<file path="src/rtl/add_share_scheduler_pkg.sv">
// Shared definitions for the two-requester multi-word add scheduler.
package add_share_scheduler_pkg;

   localparam int WIDTH_DEF = 64;

   typedef enum logic [1:0] {
      IDLE  = 2'd0,
      LOCK0 = 2'd1,
      LOCK1 = 2'd2
   } state_t;

endpackage

</file>
<file path="src/rtl/add_share_scheduler_cla.sv">
// Combinational word adder with carry-in/carry-out, shared by both requesters.
module cla_word_add
   import add_share_scheduler_pkg::*;
#(
   parameter int WIDTH = WIDTH_DEF
) (
   input  logic [WIDTH-1:0] a,
   input  logic [WIDTH-1:0] b,
   input  logic             cin,
   output logic [WIDTH-1:0] sum,
   output logic             cout
);

   assign {cout, sum} = {1'b0, a} + {1'b0, b} + {{WIDTH{1'b0}}, cin};

endmodule

</file>
<file path="src/rtl/add_share_scheduler.sv">
// Arbitrates one word adder between two requesters; multi-word operations
// hold the lock and chain carry until the requester's last word.
//
//   state | meaning
//   IDLE  | no operation in flight; round-robin grant, carry-in 0
//   LOCK0 | requester 0 mid-operation; only it is served, carry-in = carry_q
//   LOCK1 | requester 1 mid-operation; only it is served, carry-in = carry_q
module add_share_scheduler
   import add_share_scheduler_pkg::*;
#(
   parameter int WIDTH = WIDTH_DEF
) (
   input  logic             clk,
   input  logic             rst,
   input  logic             req0_valid,
   output logic             req0_ready,
   input  logic [WIDTH-1:0] req0_a,
   input  logic [WIDTH-1:0] req0_b,
   input  logic             req0_last,
   input  logic             req1_valid,
   output logic             req1_ready,
   input  logic [WIDTH-1:0] req1_a,
   input  logic [WIDTH-1:0] req1_b,
   input  logic             req1_last,
   output logic             res_valid,
   input  logic             res_ready,
   output logic [WIDTH-1:0] res_sum,
   output logic             res_cout,
   output logic             res_id,
   output logic             res_last
);

   state_t           state, state_nx;
   logic             rr, rr_nx;
   logic             carry_q;
   logic             grant0, grant1;
   logic             can_take, xfer;
   logic             op_id, op_last, cin, cout;
   logic [WIDTH-1:0] op_a, op_b, sum;

   always_comb begin
      grant0 = 1'b0;
      grant1 = 1'b0;
      case (state)
         IDLE: begin
            if (req0_valid && (!req1_valid || !rr)) grant0 = 1'b1;
            else if (req1_valid)                    grant1 = 1'b1;
         end
         LOCK0:   grant0 = 1'b1;
         LOCK1:   grant1 = 1'b1;
         default: ;
      endcase
   end

   // Readies are forced low during reset so nothing is accepted in that cycle.
   assign can_take   = !res_valid || res_ready;
   assign req0_ready = grant0 && can_take && !rst;
   assign req1_ready = grant1 && can_take && !rst;
   assign xfer       = (req0_valid && req0_ready) || (req1_valid && req1_ready);

   assign op_id   = grant1;
   assign op_a    = grant1 ? req1_a    : req0_a;
   assign op_b    = grant1 ? req1_b    : req0_b;
   assign op_last = grant1 ? req1_last : req0_last;
   assign cin     = (state == IDLE) ? 1'b0 : carry_q;

   cla_word_add #(.WIDTH(WIDTH)) u_add (
      .a    (op_a),
      .b    (op_b),
      .cin  (cin),
      .sum  (sum),
      .cout (cout)
   );

   always_comb begin
      state_nx = state;
      rr_nx    = rr;
      if (state != IDLE && state != LOCK0 && state != LOCK1) begin
         state_nx = IDLE;
      end else if (xfer) begin
         if (op_last) begin
            state_nx = IDLE;
            rr_nx    = ~op_id;
         end else begin
            state_nx = op_id ? LOCK1 : LOCK0;
         end
      end
   end

   always_ff @(posedge clk) begin
      if (rst) begin
         state     <= IDLE;
         rr        <= 1'b0;
         carry_q   <= 1'b0;
         res_valid <= 1'b0;
         res_sum   <= '0;
         res_cout  <= 1'b0;
         res_id    <= 1'b0;
         res_last  <= 1'b0;
      end else begin
         state <= state_nx;
         rr    <= rr_nx;
         if (xfer) begin
            carry_q   <= cout;
            res_valid <= 1'b1;
            res_sum   <= sum;
            res_cout  <= cout;
            res_id    <= op_id;
            res_last  <= op_last;
         end else if (res_ready) begin
            res_valid <= 1'b0;
         end
      end
   end

endmodule

</file>
<file path="config.mk">
export PLATFORM = asap7
export DESIGN_NAME = add_share_scheduler
export DESIGN_NICKNAME = d
export VERILOG_FILES = /design/src/rtl/add_share_scheduler_pkg.sv /design/src/rtl/add_share_scheduler_cla.sv /design/src/rtl/add_share_scheduler.sv
export SDC_FILE = /design/constraint.sdc
export NUM_CORES = 1
export LEC_CHECK = 0
export ABC_CLOCK_PERIOD_IN_PS = 1820
export BUFFER_PORTS_ARGS = -buffer_cell BUFx4_ASAP7_75t_R
export CAP_MARGIN = 20
export CORE_MARGIN = 1
export CORE_UTILIZATION = 27
export CORNER = BC
export CTS_CLUSTER_DIAMETER = 40
export DETAILED_ROUTE_END_ITERATION = 8
export GPL_TIMING_DRIVEN = 0
export PLACE_DENSITY = 0.59
export SYNTH_ARGS = -nofsm -noshare
export SYNTH_HDL_FRONTEND = slang
export SYNTH_SLANG_ARGS = --single-unit
</file>
<file path="constraint.sdc">
# times in ps, capacitances in fF
create_clock -name clk -period 1820 [get_ports clk]
set_clock_uncertainty 15 [all_clocks]
set_input_delay 455 -clock clk [delete_from_list [all_inputs] [get_ports clk]]
set_output_delay 455 -clock clk [all_outputs]
set_load 1 [all_outputs]
</file>
==> reports/results.tsv, run 1 <==
stage	metric	value	unit
run_status	status	complete, no violations	
clock_network	cts_root_buf	BUFx8	
flow_run	maxCapViolCount	0	
floorplanning	initial_core_util	27.4	%
timing	rsz0062_at_grt	no	
synth	ys_top_cells_by_count	AND2x2, AO21x1, INVx1	
floorplanning	fp.dieW	27.4	um
timing	hold_viol	0	
final_layout	nNetsFinal	2183	
routing	detail-route-antenna-nets	0	
grt	grt_pass1_vias	15000	
grt	overflow	0	
routing	dr.first_iter.drc_count	304	
clock_network	clkSlewWorstSetupHoldPaths	13	ps
final_layout	antenna_cells	0	
grt	grt_usage	10.5	%
grt	grt_max_degree	13	
clock_network	hold_buffers	0	
synth	synthDominantCellAreaShare	12.8	%
placement	hpwl	5.85	mm
clock_network	clockBufferDepth	2	
routing	wirelength	6.83	mm
worst_setup_path	cp.required	1350	ps
worst_setup_path	critPathKind	input port to primary output	
clock_network	numCtsBuffers	9	
clock_network	postCtsSetupBuffers	0	
floorplanning	die_h	27.4	um
timing	timing.fmax	0.857	GHz
floorplanning	coreArea	636	sq um
synth	synthArstFlopShare	0	%
timing	min_period	1168	ps
power	pwr_density_cell	2270	nW/um^2
clock_network	cts.sinks	71	
routing	wl_per_cell	3.17	um
worst_setup_path	path_delay_family	buffers and inverters	
routing	firstDrtPassIters	4	
floorplanning	io_pins	333	
placement	io_buffers	332	
synth	ys_warn_count	1	
worst_setup_path	end_kind	primary output	
synth	yosysMostFrequentCell	AND2x2	
synth	netlist_area	174	sq um
final_layout	syn2layout_area_growth	25.1	%
timing	worst_pin_slew	63.6	ps
power	internal_power	0.297	mW
clock_network	cts_resized	0	
floorplanning	placementRows	93	
timing	slew_violations	0	
worst_setup_path	max_stage_delay	39	ps
routing	via_count	16800	
power	swShare	39.8	%
synth	ys_ff_latch	71	
timing	final.period_utilization	64.1	%
synth	synth_fp_nets	1840	
power	pwr-share-clk	13.6	%
clock_network	cts_tree	done	
synth	ys_types	36	
worst_setup_path	crit_fanout	10	
clock_network	insertion_delay	42	ps
worst_setup_path	crit_buf_inv	7	
final_layout	utilization	34.2	%
power	leakagePower	159	nW
synth	syn_avg_cell_area	0.111	sq um
final_layout	drive_gt1_share	56.4	%
synth	synth_cells	1575	
timing	setup_viol	0	
synth	ys_seq_area_share	11.9	%
worst_setup_path	cp.arrival	698	ps
grt	grt_pass1_wl	9.51	mm
placement	gp_congestion	0.640	
worst_setup_path	start_kind	input port	
power	seq_power_share	16.4	%
floorplanning	die_area	750	sq um
power	p_comb_share	70.1	%
worst_hold_path	hold_path.class	flop to flop	
power	p_sw	0.197	mW
synth	synth_area_leaders	AND2x2, DFFHQNx1, AO21x1	
routing	drc_errors	0	
synth	synth_flop_cell	DFFHQNx1	
synth	synth_area_leader_cell	AND2x2	
timing	finalSetupTns	0	ps
routing	viasPerCell	7.78	
power	ir_drop	0.758	mV
worst_setup_path	crit_path_cell_trace	BUFx4 > INVx1 > AOI211x1 > BUFx3 > BUFx4f > BUFx2 > BUFx2 > AND2x2 > BUFx4	
worst_setup_path	slowest_stage	BUFx2	
clock_network	cts_max_level	3	
timing	max_slew_margin	80.1	%
registers in the layout, indices dropped and copies added, names as in the netlist:
signal and flops:
res_last 1, carry_q 1, res_valid 1, res_id 1, state 2, rr 1
res_sum 64
cell type report:
class / count / area, sq um
buffer: 64 / 5.00
clock buffer: 13 / 2.80
clock inverter: 2 / 0.175
fill: 3285 / 418
inverter: 102 / 4.46
multi-input combinational: 1338 / 144
sequential: 71 / 20.7
tap: 233 / 6.79
timing repair buffer: 332 / 33.9
metal layers:
layer  up-vias  wire, um  GRT usage (%)
M2        9110      2650           24.4
M5           2       394           3.82
M3        1220      2960           19.5
M6           0         1              0
M7           -         0              0
M4         253       826           4.07
M1        6182         -              -
final timing paths:
kind,from,end,slack (ps),depth (start not counted)
worst max-delay path,req1_valid,req1_ready,652,9
worst min-delay path,res_sum[62],res_sum[62],21,1
worst max register to register,state[1],res_sum[62],1123,22
worst min register to register,res_sum[62],res_sum[62],21,1
logic make-up after synthesis:
family | count (synthesis) | synth area share [%]
AND/OR/NAND/NOR | 627 | 32.1
adder cells (fa/ha/maj) | 60 | 4.61
XOR/XNOR | 180 | 16.6
AO/OA/AOI/OAI | 471 | 29.4
flip-flops | 71 | 11.9
buffers and inverters | 166 | 5.43
power groups by stage:
| stage | registers (mW) | clock network [mW] | logic, mW |
|---|---|---|---|
| final | 0.0809 | 0.0670 | 0.346 |
| after global routing | 0.0815 | 0.0691 | 0.358 |
| after CTS | 0.0810 | 0.0672 | 0.345 |
| after detailed placement | 0.0829 | 0 | 0.345 |
| after global placement | 0.0828 | 0 | 0.343 |
| after floorplan | 0.0822 | 0 | 0.254 |
metrics by stage:
stage / setup WS, ps / hold slack [ps] / total power [mW] / instances / area [sq um]
6_report: 652 / 20.8 / 0.494 / 2155 / 218
5_1_grt: 649 / 21.7 / 0.509 / 2155 / 218
4_1_cts: 655 / 20.9 / 0.493 / 2155 / 218
3_5_place_dp: 657 / 20.6 / 0.428 / 2140 / 215
3_3_place_gp: 657 / 20.5 / 0.426 / 2140 / 215
2_1_floorplan: 747 / 19.4 / 0.336 / 1575 / 174
layout by cell type (no fill, tap or decap), drive strengths merged, types with 2 or more instances in the layout:
| cell | Yosys | layout |
|---|---|---|
| DFFHQN | 71 | 71 |
| AO32 | 8 | 8 |
| NOR3 | 3 | 3 |
| OR3 | 100 | 100 |
| AND4 | 18 | 18 |
| AND5 | 2 | 2 |
| OR4 | 12 | 12 |
| AND3 | 75 | 75 |
| AOI211 | 10 | 10 |
| OR2 | 38 | 38 |
| NAND3 | 3 | 3 |
| NOR2 | 27 | 27 |
| XNOR2 | 102 | 102 |
| AOI221 | 5 | 5 |
| AOI21 | 49 | 49 |
| NAND2 | 93 | 93 |
| XOR2 | 78 | 78 |
| AO22 | 4 | 4 |
| AO21 | 189 | 189 |
| BUF | 64 | 409 |
| AO221 | 21 | 21 |
| OA21 | 70 | 70 |
| MAJ | 58 | 58 |
| AO31 | 5 | 5 |
| AND2 | 255 | 255 |
| OA211 | 67 | 67 |
| OAI22 | 5 | 5 |
| AO211 | 3 | 3 |
| FA | 2 | 2 |
| INV | 102 | 104 |
| OAI21 | 34 | 34 |
(Power assumes the default switching activity.)
==> inputs of run 2 (changes only) <==
--- a/config.mk
+++ b/config.mk
@@ -5,7 +5,7 @@
 export SDC_FILE = /design/constraint.sdc
 export NUM_CORES = 1
 export LEC_CHECK = 0
-export ABC_CLOCK_PERIOD_IN_PS = 1820
+export ABC_CLOCK_PERIOD_IN_PS = 970
 export BUFFER_PORTS_ARGS = -buffer_cell BUFx4_ASAP7_75t_R
 export CAP_MARGIN = 20
 export CORE_MARGIN = 1
@@ -14,7 +14,7 @@
 export CTS_CLUSTER_DIAMETER = 40
 export DETAILED_ROUTE_END_ITERATION = 8
 export GPL_TIMING_DRIVEN = 0
-export PLACE_DENSITY = 0.59
+export PLACE_DENSITY = 0.6
 export SYNTH_ARGS = -nofsm -noshare
 export SYNTH_HDL_FRONTEND = slang
 export SYNTH_SLANG_ARGS = --single-unit
==> constraint.sdc (replaced) <==
# times in ps, capacitances in fF
create_clock -name clk -period 970 [get_ports clk]
set_clock_uncertainty 15 [all_clocks]
set_input_delay 242.5 -clock clk [delete_from_list [all_inputs] [get_ports clk]]
set_output_delay 242.5 -clock clk [all_outputs]
set_load 1 [all_outputs]
==> run 2 against run 1 <==
Cell count about the same. Register-to-register slack got worse by 840 ps. Worst hold slack improved by 0.19 ps. Power increased by 84%. Non-clock buffer count unchanged. Wire length decreased by 0.79%. Final area decreased by 0.19%. Sequential power increased by 88%. Sequential cell count unchanged. Sequential share of layout area about the same. Die area unchanged. Largest cell class unchanged.
==> reports/results.tsv, run 2 (synthesis results as in run 1) <==
stage	metric	value	unit
grt	grt_usage	10.5	%
clock_network	numCtsBuffers	9	
power	p_comb_share	71.3	%
clock_network	cts_max_level	3	
clock_network	insertion_delay	42	ps
final_layout	antenna_cells	0	
worst_setup_path	cp.required	985	ps
final_layout	drive_gt1_share	56.4	%
grt	grt_use_m2	23.8	%
worst_setup_path	crit_fanout	10	
final_layout	largest_registers	res_sum: 64 flops, state: 2 flops	
timing	finalSetupTns	0	ps
routing	wirelength	6.78	mm
grt	m3_usage	19.2	%
worst_setup_path	cp.arrival	865	ps
grt	grt_max_degree	14	
worst_setup_path	end_kind	flop	
timing	final.period_utilization	87.7	%
routing	firstDrtPassIters	4	
timing	timing.fmax	1.18	GHz
timing	max_slew_margin	82.7	%
final_layout	nNetsFinal	2183	
routing	dr.first_iter.drc_count	356	
timing	hold_viol	0	
run_status	status	complete, no violations	
worst_setup_path	critPathKind	input port to flop	
grt	overflow	0	
floorplanning	initial_core_util	27.4	%
power	swShare	40.8	%
floorplanning	die_h	27.4	um
floorplanning	placementRows	93	
clock_network	clkSlewWorstSetupHoldPaths	13	ps
worst_setup_path	start_kind	input port	
timing	rsz0062_at_grt	no	
power	leakagePower	159	nW
grt	grt_pass1_wl	9.45	mm
floorplanning	io_pins	333	
clock_network	postCtsSetupBuffers	0	
final_layout	max_flop_register	res_sum	
routing	viasPerCell	7.81	
placement	place_ws	84.5	ps
floorplanning	die_area	750	sq um
routing	detail-route-antenna-nets	0	
clock_network	clockBufferDepth	2	
power	internal_power	0.538	mW
clock_network	cts_root_buf	BUFx8	
routing	wl_per_cell	3.14	um
worst_setup_path	slowest_stage	BUFx2	
final_layout	layout_commonest_cell	BUFx4	
timing	min_period	851	ps
worst_setup_path	crit_path_cell_trace	BUFx4 > AND3x1 > AOI211x1 > BUFx3 > BUFx4f > BUFx2 > BUFx2 > BUFx2 > BUFx2 > BUFx2 > AND2x2 > AOI21x1 > FAx1 > FAx1 > NOR3x1 > OA211x2 > AO32x1 > AOI211x1 > OR4x1 > AO32x1 > OA211x2 > XNOR2x1 > OAI22x1	
grt	use_m4	4.59	%
placement	io_buffers	332	
flow_run	maxCapViolCount	0	
clock_network	hold_buffers	0	
final_layout	syn2layout_area_growth	24.8	%
floorplanning	fp.dieW	27.4	um
power	p_sw	0.372	mW
grt	top_usage_layer	M2	
worst_hold_path	hold_path.class	flop to flop	
power	pwr-share-clk	12.0	%
worst_setup_path	max_stage_delay	38	ps
power	ir_drop	1.06	mV
routing	via_count	16800	
timing	setup_viol	0	
worst_setup_path	crit_top_cell	BUFx2	
placement	gp_congestion	0.639	
clock_network	cts_tree	done	
worst_setup_path	path_delay_family	buffers and inverters	
final_layout	layout.cells.most_common_list	BUFx4, AND2x2, AO21x1, INVx1, OR3x1	
worst_setup_path	crit_buf_inv	8	
timing	worst_pin_slew	55.4	ps
clock_network	cts.sinks	71	
clock_network	cts_resized	0	
power	seq_power_share	16.7	%
floorplanning	coreArea	636	sq um
final_layout	largest_reg_flops	64	
power	pwr_density_cell	4190	nW/um^2
routing	drc_errors	0	
placement	hpwl	5.83	mm
grt	grt_pass1_vias	15100	
timing	slew_violations	0	
timing	fin_ws	119	ps
==> run 2: per-layer routing <==
layer	vias to the layer above	share of wire, %	routed length, um
M1	6180	-	-
M2	9115	38	2600
M3	1271	43	2910
M4	259	13	856
M5	6	6.0	408
M6	0	0.15	10
M7	-	0	0
==> run 2: power by group through the flow <==
stage | logic [mW] | clock network [mW] | registers [mW]
after floorplan | 0.477 | 0 | 0.154
after global placement | 0.643 | 0 | 0.155
after detailed placement | 0.646 | 0 | 0.156
after CTS | 0.647 | 0.109 | 0.152
after global routing | 0.672 | 0.113 | 0.153
final | 0.649 | 0.109 | 0.152
==> run 2: worst reg2reg max path, stage by stage, from the launching register on <==
cell      delay (ps)
DFFHQNx1          53
AND3x1            23
AOI211x1          19
BUFx3             28
BUFx4f            26
BUFx2             40
BUFx2             40
BUFx2             38
BUFx2             34
BUFx2             34
AND2x2            28
AOI21x1           10
FAx1              31
FAx1              30
NOR3x1            20
OA211x2           26
AO32x1            30
AOI211x1          34
OR4x1             37
AO32x1            29
OA211x2           29
XNOR2x1           17
OAI22x1           11
==> run 2: final timing paths <==
path	from	endpoint	slack, ps	cells past startpoint
min	res_sum[35]	res_sum[35]	21	1
max reg2reg	state[1]	res_sum[62]	279	22
max	req0_valid	res_sum[62]	119	23
min reg2reg	res_sum[35]	res_sum[35]	21	1
==> run 2: final cells by class <==
type                    instances  area, sq um
plain buffers                  64         5.00
clock buffers                  11         2.08
clock inverters                 5        0.467
fillers                      3309          419
inverters                     102         4.46
multi-input cells            1338          144
flip-flops and latches         71         20.7
well taps                     233         6.79
repair buffers                332         33.9
==> run 2: through the flow <==
step                      cell area, sq um  util [%]  hold WS, ps  power [mW]  std cells
after floorplan                        174         -         19.4       0.631       1575
after global placement                 215      33.8         20.5       0.799       2140
after detailed placement               215      33.8         20.8       0.802       2140
after CTS                              217      34.2         21.1       0.908       2156
after global routing                   217      34.2         21.9       0.938       2156
final                                  217      34.2         21.0       0.910       2156
==> inputs of run 3 (changes only) <==
--- a/config.mk
+++ b/config.mk
@@ -8,13 +8,15 @@
 export ABC_CLOCK_PERIOD_IN_PS = 970
 export BUFFER_PORTS_ARGS = -buffer_cell BUFx4_ASAP7_75t_R
 export CAP_MARGIN = 20
+export CELL_PAD_IN_SITES_DETAIL_PLACEMENT = 1
+export CELL_PAD_IN_SITES_GLOBAL_PLACEMENT = 2
 export CORE_MARGIN = 1
 export CORE_UTILIZATION = 27
 export CORNER = BC
 export CTS_CLUSTER_DIAMETER = 40
 export DETAILED_ROUTE_END_ITERATION = 8
 export GPL_TIMING_DRIVEN = 0
-export PLACE_DENSITY = 0.6
+export PLACE_DENSITY = 0.83
 export SYNTH_ARGS = -nofsm -noshare
 export SYNTH_HDL_FRONTEND = slang
 export SYNTH_SLANG_ARGS = --single-unit
==> constraint.sdc (replaced) <==
# times in ps, capacitances in fF
create_clock -name clk -period 970 [get_ports clk]
set_clock_uncertainty 15 [all_clocks]
set_input_delay 145.5 -clock clk [delete_from_list [all_inputs] [get_ports clk]]
set_output_delay 145.5 -clock clk [all_outputs]
set_load 1 [all_outputs]
==> run 3 against run 2 <==
Via count increased by 0.89%. Core utilization unchanged. Final area unchanged. Sequential share of layout area unchanged. Largest cell class unchanged.
==> reports/results.tsv, run 3 (synthesis results as in run 1) <==
stage	metric	value	unit
grt	grt_max_degree	14	
floorplanning	placementRows	93	
clock_network	insertion_delay	43	ps
floorplanning	fp.dieW	27.4	um
clock_network	clockBufferDepth	2	
final_layout	nNetsFinal	2183	
worst_setup_path	max_stage_delay	41	ps
worst_setup_path	crit_top_cell	BUFx2	
routing	via_count	17000	
worst_hold_path	hold_path.class	flop to flop	
final_layout	utilization	34.2	%
worst_hold_path	hold-path-endpoint	res_sum[62]	
clock_network	numCtsBuffers	9	
worst_setup_path	slowest_stage	BUFx2	
timing	final.period_utilization	78.7	%
power	pwr-share-clk	11.9	%
grt	use_m4	3.43	%
worst_setup_path	cp.required	983	ps
power	internal_power	0.538	mW
timing	rsz0062_at_grt	no	
clock_network	postCtsSetupBuffers	0	
worst_setup_path	crit_path_cell_trace	BUFx4 > AND3x1 > AOI211x1 > BUFx3 > BUFx4f > BUFx2 > BUFx2 > BUFx2 > BUFx2 > BUFx2 > AND2x2 > AOI21x1 > FAx1 > FAx1 > NOR3x1 > OA211x2 > AO32x1 > AOI211x1 > OR4x1 > AO32x1 > OA211x2 > XNOR2x1 > OAI22x1	
placement	hpwl	6.06	mm
timing	max_slew_margin	80.9	%
placement	place_area	215	sq um
worst_setup_path	end_kind	flop	
grt	grt_usage	11.0	%
timing	fin_ws	207	ps
grt	top_usage_layer	M2	
worst_setup_path	crit_fanout	10	
grt	grt_pass1_vias	15700	
power	p_comb_share	71.5	%
routing	drc_errors	0	
clock_network	clkSlewWorstSetupHoldPaths	13	ps
power	leakagePower	159	nW
routing	wl_per_cell	3.28	um
flow_run	maxCapViolCount	0	
floorplanning	die_area	750	sq um
run_status	status	complete, no violations	
floorplanning	io_pins	333	
power	p_sw	0.377	mW
worst_setup_path	cp.arrival	776	ps
timing	worst_pin_slew	61.2	ps
worst_setup_path	worstRegToRegCells	22	
grt	grt_pass1_wl	9.95	mm
clock_network	cts_max_level	3	
placement	io_buffers	332	
timing	setup_viol	0	
worst_setup_path	r2r-end	res_sum[62]	
power	swShare	41.2	%
placement	place_ws	177	ps
clock_network	cts.sinks	71	
final_layout	largest_registers	res_sum: 64 flops, state: 2 flops	
final_layout	layout.cells.most_common_list	BUFx4, AND2x2, AO21x1, INVx1, OR3x1	
final_layout	drive_gt1_share	56.4	%
worst_hold_path	whs_path_depth	1	
clock_network	cts_tree	done	
timing	timing.fmax	1.31	GHz
floorplanning	coreArea	636	sq um
placement	gp_congestion	0.609	
final_layout	seqCellArea	20.7	sq um
floorplanning	die_h	27.4	um
worst_setup_path	critPathKind	input port to flop	
worst_hold_path	hp-start	res_sum[62]	
worst_setup_path	rr_startpoint	state[1]	
power	pwr_density_cell	4210	nW/um^2
worst_setup_path	start_kind	input port	
timing	finalSetupTns	0	ps
timing	hold_viol	0	
grt	m3_usage	21.1	%
floorplanning	initial_core_util	27.4	%
timing	slew_violations	0	
clock_network	cts_resized	0	
routing	viasPerCell	7.88	
final_layout	syn2layout_area_growth	24.8	%
grt	overflow	0	
final_layout	final_area	217	sq um
routing	detail-route-antenna-nets	0	
routing	dr.first_iter.drc_count	347	
routing	firstDrtPassIters	4	
worst_setup_path	r2r_slack	270	ps
power	ir_drop	1.03	mV
final_layout	largest_reg_flops	64	
clock_network	cts_root_buf	BUFx8	
power	p_total	0.916	mW
final_layout	max_flop_register	res_sum	
routing	wirelength	7.07	mm
final_layout	antenna_cells	0	
final_layout	fillers	3961	
final_layout	layout_commonest_cell	BUFx4	
timing	min_period	763	ps
power	seq_power_share	16.6	%
final_layout	multiInputGateArea	144	sq um
grt	grt_use_m2	25.6	%
clock_network	hold_buffers	0	
[run 3: layout make-up]
class                           count  area share [%]
Buffer                             64            2.30
Clock buffer                       11           0.959
Clock inverter                      5           0.215
Inverter                          102            2.05
Multi-Input combinational cell   1338            66.2
Sequential cell                    71            9.53
Tap cell                          233            3.13
Timing Repair Buffer              332            15.6
[run 3: worst max path at each step]
stage,from,to,depth (start not counted)
floorplan,req0_valid,res_sum[62],22
global placement,req0_valid,res_sum[62],23
detailed placement,req0_valid,res_sum[62],23
CTS,req0_valid,res_sum[62],23
global route,req0_valid,res_sum[62],23
finish,req0_valid,res_sum[62],23
[run 3: per-stage QoR]
step / cells / hold WS, ps
floorplan: 1575 / 19.4
global placement: 2140 / 20.6
detailed placement: 2140 / 20.8
CTS: 2156 / 21.0
global route: 2156 / 22.2
finish: 2156 / 20.9
[run 3: layer usage]
metal	part of all wire [%]	routed length, um
M7	0	0
M6	0	0
M5	5.1	360
M4	10	721
M3	45	3180
M2	40	2810
[run 3: power by group through the flow]
stage | sequential, mW | combinational (mW) | clock [mW]
after floorplan | 0.154 | 0.477 | 0
after global placement | 0.155 | 0.647 | 0
after detailed placement | 0.156 | 0.652 | 0
after CTS | 0.152 | 0.653 | 0.110
after global routing | 0.153 | 0.677 | 0.114
final | 0.152 | 0.654 | 0.109
[run 3: critical path: cells and delay by family]
kind	cells	cell delay, ps
xor+xnor	1	17
buf+inv	8	246
simple gates	4	94
fa+ha+maj	2	59
compound gates	8	188
